<file path="src/rtl/reg_file_scoreboard.sv">
// 16 x DATA_W architectural register file with two bypassed combinational read
// ports, one clocked write port, and a pending-write scoreboard driving Stall.
module reg_file_scoreboard #(
  parameter int DATA_W = 16
) (
  input  logic              clk,
  input  logic              rst,
  input  logic [3:0]        SrcReg1,
  input  logic [3:0]        SrcReg2,
  input  logic              Src1Used,
  input  logic              Src2Used,
  output logic [DATA_W-1:0] SrcData1,
  output logic [DATA_W-1:0] SrcData2,
  input  logic              WriteReg,
  input  logic [3:0]        DstReg,
  input  logic [DATA_W-1:0] DstData,
  input  logic              IssueEn,
  input  logic [3:0]        IssueReg,
  output logic [15:0]       Busy,
  output logic              Stall
);
  localparam int NREG = 16;

  logic [DATA_W-1:0] r_regs [1:NREG-1];
  logic [NREG-1:1]   r_busy;

  logic [NREG-1:0]   w_src1_wl;
  logic [NREG-1:0]   w_src2_wl;
  logic [NREG-1:0]   w_dst_wl;
  logic [NREG-1:0]   w_dst_wl_nz;
  logic [NREG-1:0]   w_issue_wl;
  logic [DATA_W-1:0] w_rd_val [NREG];
  logic [DATA_W-1:0] w_rd1;
  logic [DATA_W-1:0] w_rd2;
  logic              w_bypass1;
  logic              w_bypass2;
  logic              w_pend1;
  logic              w_pend2;
  logic [NREG-1:1]   w_busy_next;

  // One-hot wordlines for both read ports, the write port and the issue port.
  genvar gi;
  generate
    for (gi = 0; gi < NREG; gi++) begin : g_dec
      assign w_src1_wl[gi]  = (SrcReg1 == 4'(gi));
      assign w_src2_wl[gi]  = (SrcReg2 == 4'(gi));
      assign w_dst_wl[gi]   = WriteReg & (DstReg == 4'(gi));
      assign w_issue_wl[gi] = IssueEn & ~Stall & (IssueReg == 4'(gi));
    end
  endgenerate

  // R0 is never stored, so the write wordline for it is masked off everywhere.
  assign w_dst_wl_nz = {w_dst_wl[NREG-1:1], 1'b0};

  assign w_rd_val[0] = '0;
  generate
    for (gi = 1; gi < NREG; gi++) begin : g_rd_val
      assign w_rd_val[gi] = r_regs[gi];
    end
  endgenerate

  always_comb begin
    w_rd1 = '0;
    w_rd2 = '0;
    for (int i = 0; i < NREG; i++) begin
      w_rd1 = w_rd1 | (w_rd_val[i] & {DATA_W{w_src1_wl[i]}});
      w_rd2 = w_rd2 | (w_rd_val[i] & {DATA_W{w_src2_wl[i]}});
    end
  end

  assign w_bypass1 = |(w_dst_wl_nz & w_src1_wl);
  assign w_bypass2 = |(w_dst_wl_nz & w_src2_wl);

  assign SrcData1 = w_bypass1 ? DstData : w_rd1;
  assign SrcData2 = w_bypass2 ? DstData : w_rd2;

  assign Busy = {r_busy, 1'b0};

  // Busy[0] is constant zero, so a source ID of 0 can never stall.
  assign w_pend1 = |(Busy & w_src1_wl);
  assign w_pend2 = |(Busy & w_src2_wl);
  assign Stall   = (Src1Used & w_pend1 & ~w_bypass1) |
                   (Src2Used & w_pend2 & ~w_bypass2);

  // A new producer issued in the same cycle as the old one retires keeps the bit set.
  always_comb begin
    w_busy_next = r_busy;
    for (int i = 1; i < NREG; i++) begin
      if (w_issue_wl[i]) begin
        w_busy_next[i] = 1'b1;
      end else if (w_dst_wl[i]) begin
        w_busy_next[i] = 1'b0;
      end
    end
  end

  always_ff @(posedge clk) begin
    if (rst) begin
      r_busy <= '0;
    end else begin
      r_busy <= w_busy_next;
    end
  end

  always_ff @(posedge clk) begin
    for (int i = 1; i < NREG; i++) begin
      if (rst) begin
        r_regs[i] <= '0;
      end else if (w_dst_wl_nz[i]) begin
        r_regs[i] <= DstData;
      end
    end
  end

endmodule

</file>
<file path="config.mk">
export PLATFORM = ihp-sg13g2
export DESIGN_NAME = reg_file_scoreboard
export DESIGN_NICKNAME = d
export VERILOG_FILES = /design/src/rtl/reg_file_scoreboard.sv
export SDC_FILE = /design/constraint.sdc
export NUM_CORES = 1
export LEC_CHECK = 0
export BUFFER_PORTS_ARGS = -buffer_cell sg13g2_buf_2
export CORE_ASPECT_RATIO = 2
export CORE_MARGIN = 30
export CORE_UTILIZATION = 40
export DETAILED_ROUTE_END_ITERATION = 12
export GPL_ROUTABILITY_DRIVEN = 0
export PLACE_DENSITY = 0.59
export RECOVER_POWER = 25
export SLEW_MARGIN = 20
export SYNTH_ARGS = -nofsm -noshare
export SYNTH_HDL_FRONTEND = slang
export SYNTH_SLANG_ARGS = --single-unit
</file>
<file path="constraint.sdc">
create_clock -name clk -period 5.67 [get_ports clk]
set_clock_uncertainty 0.05 [all_clocks]
set_input_delay 1.4175 -clock clk [delete_from_list [all_inputs] [get_ports clk]]
set_output_delay 1.4175 -clock clk [all_outputs]
set_load 0.005 [all_outputs]
</file>
### After elaboration in Yosys (flattened, before gate mapping)

Memories as Yosys holds them, arrays and structs flattened.
Cells that the tools add are included.

* memories kept: 1
* memory bits (writable): 240
* bits in registers: 15
* logic and storage cells: 307

* reductions and logical operators: 21
* mux-type cells: 94
* bitwise logic cells: 116
* equal/unequal tests: 60

Memories
* r_regs: depth 15, width 16, rd ports 15, clocked after Yosys merged registers in 0, wr ports 15, line 24 `logic [DATA_W-1:0] r_regs [1:NREG-1];`

Operator list (count)
* $and A16 B16 Y16: 34
* $or A16 B16 Y16: 28
* $mux W16: 17
* $eq A4 B4 Y1 const B: 32
* $mux W1: 77
* $eq A4 B3 Y1 const B: 16
* $reduce_or A16 Y1: 4
* $and A1 B1 Y1: 35
* $eq A4 B2 Y1 const B: 8
* $reduce_bool A2 Y1: 15
* $eq A4 B1 Y1 const B: 4
* $or A1 B1 Y1: 16
* $logic_not A4 Y1: 2
* $not A1 Y1: 3

### Depth between registers and ports, before layout

Gate-level depths: netlist (run 1).

* depth in word-level cells: 17
* gate-level depth with buffers: 12
* gate-level depth less buffers: 7

### Worst setup path before layout (run 1)

OpenSTA, ideal clock, no wires.

* kind: input port to output port
* start point: input port DstReg[2]
* end point: output port SrcData2[13]
* slack: 1.753 ns
* data arrival time: 2.450 ns
* cell stages on the path: 12
* required time: 4.203 ns
* path through: buf_8 > nand2b_1 > buf_8 > nor3_2 > buf_8 > a22oi_1 > and4_1 > and4_1 > buf_2 > buf_4 > o21ai_1 > o21ai_1

* cells in the longest elaborated chain, start to end: 5
* elaborated cells between the ends (all ways): 33
* classes of those cells: eq/ne: 15; mux: 1; bitwise: 16; reduce/logical: 1

Ends and longest elaborated chain
* start: declaration: line 15 `input logic [3:0] DstReg,`
* $eq A4 B1 Y1, or another cell as far along: line 47 `assign w_dst_wl[gi] = WriteReg & (DstReg == 4'(gi));`
* $and A1 B1 Y1: line 47
* $and A16 B16 Y16 *: line 72 `assign w_bypass2 = |(w_dst_wl_nz & w_src2_wl);`
* $reduce_or A16 Y1 *: line 72
* $mux W16 *: line 75 `assign SrcData2 = w_bypass2 ? DstData : w_rd2;`
* end: declaration: line 13 `output logic [DATA_W-1:0] SrcData2,`

Mark *: on every way between the ends. The rest lies on a longest branch, timed or not.

### Worst setup path in the final report (run 1)

* start point: input port DstReg[3]
* end point: output port SrcData2[4]

Same word-level chain as after synthesis.

==> results by group, run 1 <==
Detailed routing
  – Length of the first detailed-routing pass in iterations: 6
  – Avg WL per Cell: 44.7 um
  – Total DRC errors in the routed layout: 0
  – Antenna Nets Post-Route: 0
  – Total routed wirelength: 97800 um
  – Violation count after the first detailed-route iteration: 1832
  – Via count: 16212
  – DR vias/cell: 7.42

Timing
  – Min Clock Period, post-route: 5370 ps
  – Final Setup Violations: 0
  – Max frequency: 186 MHz
  – Setup TNS: 0 ps
  – Pins over their fanout limit: 0
  – Fin crit share: 94.7%
  – Count of final hold-check violations: 0
  – Worst Tran Pin Value: 1040 ps
  – Setup repair after global routing missed its margin: no
  – Pins Over Slew Limit: 0
  – Worst slew slack as a fraction of its limit: 58.7%

Flow run
  – Maximum capacitance violations: 0

Floorplanning
  – Tapcells inserted: 0
  – Standard-cell row count: 95
  – Number of top-level design ports: 87
  – Starting density of the core: 40.4%
  – Die Footprint: 102000 um^2
  – Die width: 241 um
  – Area of the core: 64800 um^2
  – Die height: 422 um

CTS
  – Setup Buffers After CTS: 0
  – Clock latency on the worst-skew pair: 270 ps
  – Worst-case clock buffer depth: 3
  – Total of cells resized after clock tree synthesis: 0
  – H-Tree Level Count: 3
  – Clock tree root driver cell: sg13g2_buf_16
  – Hold-fix buffers, CTS: 0
  – CTS tree: done
  – Number of buffers inserted during clock tree synthesis: 41
  – Clock net sink count: 255
  – Clock-pin slew on the worst setup and hold paths: 20 ps

Setup path
  – Worst setup EP type: output port
  – Maximum fanout along the worst path: 8
  – Cell chain of the critical path: buf_2 -> nand2b_1 -> nor3_1 -> a22oi_1 -> and4_1 -> and4_1 -> buf_1 -> buf_1 -> o21ai_1 -> o21ai_1 -> buf_2
  – Count of buffering cells on the critical path with inverters included: 4
  – Highest cell delay on the worst timing path: 860 ps
  – Arrival time at the worst endpoint: 3900 ps
  – Crit-path slowest cell: sg13g2_nor3_1
  – Crit Path Class: primary input to output port
  – Top cell family by delay on the critical path: simple AND/OR/NAND/NOR gates
  – Required @ worst endpoint: 4200 ps
  – CP startpoint kind: primary input

Run status
  – Run status: complete, no violations

Placement
  – HPWL after DPL: 75600 um
  – IO Port Bufs: 85

Logic synthesis
  – Count of distinct cell types in the synthesized netlist: 32
  – Cell types with the highest counts after synthesis: 534 x sg13g2_nand2_1, 255 x sg13g2_dfrbpq_1, 242 x sg13g2_a21oi_1
  – Yosys top cell by area: sg13g2_dfrbpq_1
  – Synth Cell Area: 26200 um^2
  – Yosys warns: 2
  – Portion of the post-synthesis area used by sequential elements: 47.7%
  – Register bit count reported by yosys: 255
  – Mapped Cells: 1775
  – Most common flop cell mapped by yosys: sg13g2_dfrbpq_1
  – Library cell with the highest instance count after synthesis: sg13g2_nand2_1
  – Mapped Avg Cell Area: 14.8 um^2
  – Leading post-synthesis cells by cell area: sg13g2_dfrbpq_1 48%, sg13g2_nand2_1 15%, sg13g2_a22oi_1 10%, sg13g2_a21oi_1 8.4%, sg13g2_buf_1 3.9%
  – Share of the synthesized area in the top cell type: 47.7%

Global routing
  – Remaining global-route overflow: 0
  – Global-route wire length before repair: 134000 um
  – Number of antenna violations at the first check in global routing: 0
  – Largest net degree at the start of global routing: 9
  – Vias in the first global route: 14828
  – Global-route usage over all layers: 12.4%

Pwr
  – Worst vdd rail ir drop: 0.00309 V
  – Power per cell area: 142 nW/um^2
  – Leakage power figure: 2260 nW

Cells and area
  – Share of the core filled with cells in the final layout: 47.0%
  – Area added between synthesis and finish: 16.1%
  – Share of layout cells above drive strength 1: 6.63%
  – Number of nets in the finished design: 2225
  – N_diodes: 0

Worst hold path
  – Worst hold path type: flip-flop to flip-flop
worst reg2reg max path: cells and delay by family, from the launching register on:
family / cells / stage delay [ps]
muxes: 1 / 120
AOI/OAI and AO/OA: 3 / 250
DFF: 1 / 230
and+or+nand+nor: 3 / 420
buffers and inverters: 2 / 450
layout by cell type, fill, tap and decap left out, types with 10 or more instances in the layout:
cell | netlist | routed
sg13g2_inv_1 | 23 | 24
sg13g2_nor3_2 | 12 | 10
sg13g2_nor2_2 | 15 | 14
sg13g2_tiehi | 1 | 255
sg13g2_nor2_1 | 20 | 21
sg13g2_buf_2 | 18 | 70
sg13g2_nand3b_1 | 21 | 21
sg13g2_buf_1 | 139 | 233
sg13g2_a22oi_1 | 241 | 241
sg13g2_or2_1 | 11 | 11
sg13g2_nand4_1 | 68 | 68
sg13g2_nor3_1 | 8 | 10
sg13g2_buf_16 | 1 | 41
sg13g2_a21oi_1 | 242 | 242
sg13g2_dfrbpq_1 | 255 | 255
sg13g2_nand2_1 | 534 | 534
sg13g2_o21ai_1 | 84 | 84
stage by stage:
step	instances	area (um^2)	power [mW]	worst slack, ps	hold slack [ps]
2_1_floorplan	2029	28000	2.62	1750	238
6_report	2186	30400	4.33	300	264
3_3_place_gp	2144	28600	2.71	603	251
3_5_place_dp	2144	28600	2.71	625	257
4_1_cts	2186	30500	4.32	617	265
5_1_grt	2186	30400	4.40	242	281
registers in the layout (all words and copies together) (netlist names):
signal / count
r_busy: 15
r_regs: 240
layer usage:
layer / track usage, % / wire, um / up-vias
Metal5: 0.0954 / 989 / -
Metal4: 4.06 / 16500 / 129
Metal3: 17.7 / 39100 / 1566
Metal2: 29.6 / 41200 / 7503
Metal1: - / - / 7014
power breakdown:
part	internal (mW)	switching, mW
sequential	2.47	0.0169
combinational	0.0491	0.167
clock	1.05	0.572
cell type report:
class	instances	area (um^2)
sequential	255	12500
clock buffer	41	1860
timing repair buffer	303	2330
inverter	23	125
tie	256	1860
multi-input combinational	1307	11800
clock inverter	1	5.44
fill	3968	34400
path summary, 6_finish.rpt:
check	from	endpoint	slack, ps	cells past startpoint
worst max-delay path	DstReg[3]	SrcData2[4]	300	11
worst min-delay path	r_regs[0][85]$_SDFFCE_PN0P_	r_regs[0][85]$_SDFFCE_PN0P_	260	2
worst max register to register	r_busy[15]$_SDFFE_PP0P_	r_busy[11]$_SDFFE_PP0P_	4010	9
worst min register to register	r_regs[0][85]$_SDFFCE_PN0P_	r_regs[0][85]$_SDFFCE_PN0P_	260	2
kinds of logic (layout without fill, tap and decap cells):
logic type      count (synthesis)  in the layout  share of synthesized area [%]
other cells                     2            256                         0.0554
mux                             7              7                          0.561
compound gates                569            569                           21.4
flops                         255            255                           47.7
buf+inv                       211            368                           7.31
simple gates                  731            731                           23.0
Note: power is estimated with default switching activity, not from simulation.
==> run 2, diff against run 1 <==
--- a/config.mk
+++ b/config.mk
@@ -5,13 +5,14 @@
 export SDC_FILE = /design/constraint.sdc
 export NUM_CORES = 1
 export LEC_CHECK = 0
+export ABC_AREA = 1
 export BUFFER_PORTS_ARGS = -buffer_cell sg13g2_buf_2
 export CORE_ASPECT_RATIO = 2
 export CORE_MARGIN = 30
-export CORE_UTILIZATION = 40
+export CORE_UTILIZATION = 38
 export DETAILED_ROUTE_END_ITERATION = 12
 export GPL_ROUTABILITY_DRIVEN = 0
-export PLACE_DENSITY = 0.59
+export PLACE_DENSITY = 0.57
 export RECOVER_POWER = 25
 export SLEW_MARGIN = 20
 export SYNTH_ARGS = -nofsm -noshare
==> results by group, run 2 <==
Detailed routing
  – Via count: 15803
  – Avg WL per Cell: 42.6 um
  – Antenna Nets Post-Route: 0
  – DR vias/cell: 6.83
  – Total routed wirelength: 98600 um
  – Violation count after the first detailed-route iteration: 1801
  – Length of the first detailed-routing pass in iterations: 5
  – Total DRC errors in the routed layout: 0

CTS
  – H-Tree Level Count: 3
  – Hold-fix buffers, CTS: 0
  – Clock-pin slew on the worst setup and hold paths: 20 ps
  – Number of buffers inserted during clock tree synthesis: 41
  – Total of cells resized after clock tree synthesis: 0
  – Setup Buffers After CTS: 0
  – CTS tree: done
  – Clock tree root driver cell: sg13g2_buf_16
  – Clock latency on the worst-skew pair: 270 ps
  – Worst-case clock buffer depth: 3
  – Clock net sink count: 255

Timing
  – Hold Worst Slack: 259 ps
  – Worst slew slack as a fraction of its limit: 68.4%
  – Pins Over Slew Limit: 0
  – Final Setup Violations: 0
  – Count of final hold-check violations: 0
  – Max frequency: 213 MHz
  – Setup TNS: 0 ps
  – Min Clock Period, post-route: 4690 ps
  – Pins over their fanout limit: 0
  – Fin crit share: 82.7%
  – Setup repair after global routing missed its margin: no
  – Worst Tran Pin Value: 793 ps

Global routing
  – Vias in the first global route: 14821
  – Remaining global-route overflow: 0
  – Number of antenna violations at the first check in global routing: 3
  – Largest net degree at the start of global routing: 9
  – Global-route wire length before repair: 134000 um
  – Global-route usage over all layers: 12.3%

Logic synthesis
  – Mapped Cells: 1908
  – Mapped Avg Cell Area: 13.6 um^2
  – Most common flop cell mapped by yosys: sg13g2_dfrbpq_1
  – Library cell with the highest instance count after synthesis: sg13g2_nand2_1
  – Synth Cell Area: 25900 um^2
  – Count of distinct cell types in the synthesized netlist: 25
  – Leading post-synthesis cells by cell area: sg13g2_dfrbpq_1 48%, sg13g2_nand2_1 12%, sg13g2_o21ai_1 11%, sg13g2_inv_1 6.3%, sg13g2_a22oi_1 5.7%
  – Yosys warns: 2
  – Portion of the post-synthesis area used by sequential elements: 48.3%
  – Register bit count reported by yosys: 255
  – Cell types with the highest counts after synthesis: 435 x sg13g2_nand2_1, 306 x sg13g2_o21ai_1, 301 x sg13g2_inv_1
  – Share of the synthesized area in the top cell type: 48.3%
  – Yosys top cell by area: sg13g2_dfrbpq_1

Floorplanning
  – Starting density of the core: 38.4%
  – Die height: 429 um
  – Number of top-level design ports: 87
  – Die Footprint: 105000 um^2
  – Area of the core: 67400 um^2
  – Die width: 244 um
  – Tapcells inserted: 0
  – Standard-cell row count: 97

Setup path
  – Count of buffering cells on the critical path with inverters included: 5
  – CP startpoint kind: primary input
  – Crit Path Class: primary input to output port
  – Required @ worst endpoint: 4200 ps
  – Highest cell delay on the worst timing path: 500 ps
  – Most common cell on crit path: sg13g2_nand2_1
  – Maximum fanout along the worst path: 8
  – Crit-path slowest cell: sg13g2_nor2_1
  – Cell chain of the critical path: buf_2 -> inv_2 -> nand2_2 -> nor2_1 -> nand2_1 -> nand2_1 -> nor2b_1 -> nand2_1 -> nor2_2 -> buf_1 -> buf_1 -> o21ai_1 -> o21ai_1 -> buf_2
  – Top cell family by delay on the critical path: simple AND/OR/NAND/NOR gates
  – Worst setup EP type: output port
  – Arrival time at the worst endpoint: 3220 ps

Cells and area
  – Biggest register: r_regs
  – Number of nets in the finished design: 2352
  – Commonest non-fill, non-tap cell in the layout: sg13g2_nand2_1
  – Max FFs per register: 240
  – Area added between synthesis and finish: 17.5%
  – Commonest cells after routing, fill and taps aside: 436 x sg13g2_nand2_1, 306 x sg13g2_o21ai_1, 302 x sg13g2_inv_1, 255 x sg13g2_dfrbpq_1, 255 x sg13g2_tiehi
  – Largest registers: r_regs (240), r_busy (15)
  – Share of layout cells above drive strength 1: 7.13%
  – Fin cells: 2315

Placement
  – IO Port Bufs: 85
  – HPWL after DPL: 76300 um
  – Number of instances in the placed design: 2271

Pwr
  – Power per cell area: 142 nW/um^2
  – Worst vdd rail ir drop: 0.00869 V
  – Leakage power figure: 2410 nW

Run status
  – Run status: complete, no violations

Worst hold path
  – Worst hold path type: flip-flop to flip-flop

Flow run
  – Maximum capacitance violations: 0
## run 2: cell types whose count changed in the layout (fill, tap and decap cells not counted), moves of 11 or more
cell / delta
sg13g2_inv_1: +278
sg13g2_a21oi_1: -229
sg13g2_o21ai_1: +222
sg13g2_a22oi_1: -106
sg13g2_nor2_1: +106
sg13g2_nand2_1: -98
sg13g2_buf_1: -70
sg13g2_nand3_1: +31
sg13g2_a221oi_1: +24
sg13g2_nand3b_1: -21
sg13g2_nand4_1: -20
sg13g2_nor2_2: +18
sg13g2_or2_1: -11
## run 2: report_power, final
group / total (mW) / switching [mW] / internal (mW)
registers: 2.48 / 0.0158 / 2.47
logic: 0.215 / 0.176 / 0.0394
clock network: 1.62 / 0.564 / 1.05
## run 2: worst register-to-register path: stages, from the launching register on
cell	delay (ps)
sg13g2_dfrbpq_1	250
sg13g2_nand2_1	70
sg13g2_nand2_1	120
sg13g2_nor2_1	90
sg13g2_nand2_1	90
sg13g2_nor2_1	70
sg13g2_nor2b_1	50
sg13g2_nand2_1	50
sg13g2_nand3_1	160
sg13g2_inv_2	100
sg13g2_nand3_1	210
sg13g2_o21ai_1	90
## run 2: path summary, 6_finish.rpt
path,cells past startpoint,to,from,slack (ps)
worst max register to register,11,r_busy[2]$_SDFFE_PP0P_,r_busy[13]$_SDFFE_PP0P_,4130
worst min-delay path,2,r_regs[0][237]$_SDFFCE_PN0P_,r_regs[0][237]$_SDFFCE_PN0P_,260
worst max-delay path,14,SrcData2[9],SrcReg2[0],980
worst min register to register,2,r_regs[0][237]$_SDFFCE_PN0P_,r_regs[0][237]$_SDFFCE_PN0P_,260
## run 2: stage by stage
step                      power (mW)  utilization, %  area, um^2  worst slack, ps
after global routing            4.40            45.1       30400              899
after floorplan                 2.61               -       27700             1910
after detailed placement        2.71            42.4       28600             1050
after global placement          2.71            42.4       28600             1060
final                           4.32            45.1       30400              984
after CTS                       4.32            45.1       30400             1030
## run 2: layout make-up
class | instances | area (um^2)
Multi-Input combinational cell | 1218 | 10600
Inverter | 309 | 1700
Fill cell | 4265 | 37000
Tie cell | 256 | 1860
Clock buffer | 41 | 1860
Sequential cell | 255 | 12500
Antenna cell | 2 | 10.9
Timing Repair Buffer | 233 | 1820
Clock inverter | 1 | 5.44
## run 2: logic make-up after synthesis
logic type	synth area share, %
AO/OA/AOI/OAI	18.3
buffers and inverters	10.4
flip-flops	48.3
other	0.0561
AND/OR/NAND/NOR	22.9
## run 2: per-layer routing
metal	vias up	routed length, um	track usage, %
Metal1	7018	-	-
Metal2	7346	43700	29.7
Metal3	1348	38100	17.0
Metal4	91	16100	4.12
Metal5	-	673	0.134
==> run 3, diff against run 2 <==
==> constraint.sdc (replaced) <==
create_clock -name clk -period 4.35 [get_ports clk]
set_clock_uncertainty 0.05 [all_clocks]
set_input_delay 1.0875 -clock clk [delete_from_list [all_inputs] [get_ports clk]]
set_output_delay 1.0875 -clock clk [all_outputs]
set_load 0.005 [all_outputs]
==> results by group, run 3 (synthesized netlist as in run 2, its figures left out) <==
Global routing
  – Global-route wire length before repair: 134000 um
  – Largest net degree at the start of global routing: 9
  – Number of antenna violations at the first check in global routing: 1
  – Remaining global-route overflow: 0
  – Global-route usage over all layers: 12.3%
  – Vias in the first global route: 14609

Timing
  – Pins over their fanout limit: 0
  – Fin crit share: 89.7%
  – Final Setup Violations: 0
  – Worst Tran Pin Value: 864 ps
  – Max frequency: 256 MHz
  – Setup repair after global routing missed its margin: no
  – Setup TNS: 0 ps
  – Count of final hold-check violations: 0
  – Worst slew slack as a fraction of its limit: 65.5%
  – Min Clock Period, post-route: 3900 ps
  – Pins Over Slew Limit: 0

CTS
  – Clock latency on the worst-skew pair: 270 ps
  – H-Tree Level Count: 3
  – Clock net sink count: 255
  – Clock-pin slew on the worst setup and hold paths: 30 ps
  – Hold-fix buffers, CTS: 0
  – CTS tree: done
  – Total of cells resized after clock tree synthesis: 0
  – Clock tree root driver cell: sg13g2_buf_16
  – Worst-case clock buffer depth: 3
  – Number of buffers inserted during clock tree synthesis: 41
  – Setup Buffers After CTS: 0

Detailed routing
  – Total routed wirelength: 98800 um
  – Length of the first detailed-routing pass in iterations: 5
  – Total DRC errors in the routed layout: 0
  – Violation count after the first detailed-route iteration: 1756
  – Via count: 15953
  – DR vias/cell: 6.85
  – Avg WL per Cell: 42.4 um
  – Antenna Nets Post-Route: 0

Run status
  – Run status: complete, no violations

Floorplanning
  – Die Footprint: 105000 um^2
  – Area of the core: 67400 um^2
  – Number of top-level design ports: 87
  – Die width: 244 um
  – Standard-cell row count: 97
  – Die height: 429 um
  – Starting density of the core: 38.4%
  – Tapcells inserted: 0

Pwr
  – Worst vdd rail ir drop: 0.00417 V
  – Power per cell area: 185 nW/um^2
  – Leakage power figure: 2410 nW

Cells and area
  – Commonest cells after routing, fill and taps aside: 436 x sg13g2_nand2_1, 306 x sg13g2_o21ai_1, 302 x sg13g2_inv_1, 255 x sg13g2_dfrbpq_1, 255 x sg13g2_tiehi
  – Number of nets in the finished design: 2366
  – Largest registers: r_regs (240), r_busy (15)
  – Share of the core filled with cells in the final layout: 45.2%
  – Share of layout cells above drive strength 1: 7.18%
  – Max FFs per register: 240
  – Biggest register: r_regs
  – Commonest non-fill, non-tap cell in the layout: sg13g2_nand2_1
  – Area added between synthesis and finish: 17.9%

Worst hold path
  – Worst hold path type: flip-flop to flip-flop

Setup path
  – Crit Path Class: primary input to output port
  – CP startpoint kind: primary input
  – Worst setup EP type: output port
  – Arrival time at the worst endpoint: 2770 ps
  – Required @ worst endpoint: 3210 ps
  – Maximum fanout along the worst path: 8

Placement
  – HPWL after DPL: 77500 um
  – IO Port Bufs: 85

Flow run
  – Maximum capacitance violations: 0
run 3: cell count changes in the layout (fill, tap and decap cells not counted), sizes merged:
cell,previous run,this run
antennanp,2,1
buf,274,288
run 3: layer usage:
layer   wire [um]  global-route usage [%]  vias up
Metal5        645                   0.154        -
Metal4      15000                    3.10       83
Metal3      38100                    16.9     1339
Metal2      45000                    30.8     7494
Metal1          -                       -     7037
run 3: worst paths after layout:
path / slack (ps) / depth (start not counted) / endpoint / startpoint
setup / recovery: 450 / 12 / SrcData2[9] / SrcReg2[3]
hold / removal: 260 / 2 / r_regs[0][66]$_SDFFCE_PN0P_ / r_regs[0][66]$_SDFFCE_PN0P_
hold reg to reg: 260 / 2 / r_regs[0][66]$_SDFFCE_PN0P_ / r_regs[0][66]$_SDFFCE_PN0P_
setup reg to reg: 2840 / 11 / r_busy[2]$_SDFFE_PP0P_ / r_busy[7]$_SDFFE_PP0P_
run 3: layout make-up:
| class | count | area, um^2 |
|---|---|---|
| fillers | 4251 | 36900 |
| flip-flops and latches | 255 | 12500 |
| multi-input cells | 1218 | 10700 |
| repair buffers | 247 | 1920 |
| clock buffers | 41 | 1860 |
| tie cells | 256 | 1860 |
| inverters | 309 | 1700 |
| clock inverters | 1 | 5.44 |
| diodes | 1 | 5.44 |
run 3: power by group:
group / total, mW / switching [mW] / internal (mW)
registers: 3.24 / 0.0212 / 3.22
clock network: 2.13 / 0.756 / 1.37
logic: 0.281 / 0.228 / 0.0525
total: 5.65 / 1.00 / 4.64
run 3: critical path: stages:
cell and delay, ps:
sg13g2_buf_2 90, sg13g2_nor2_2 110, sg13g2_inv_2 60, sg13g2_nor2_2 290
sg13g2_buf_1 340, sg13g2_inv_1 210, sg13g2_nor2_1 140, sg13g2_a21oi_1 60
sg13g2_nand4_1 70, sg13g2_o21ai_1 90, sg13g2_o21ai_1 80, sg13g2_buf_2 130
run 3: metrics by stage:
step                      power (mW)  area [um^2]  cells  hold WS [ps]  setup WS [ps]
final                           5.65        30500   2328           265            447
after detailed placement        3.54        28700   2285           253            528
after CTS                       5.64        30500   2327           261            523
after global placement          3.53        28700   2285           252            545
after global routing            5.75        30500   2328           278            332
after floorplan                 3.40        27700   2162           229           1250
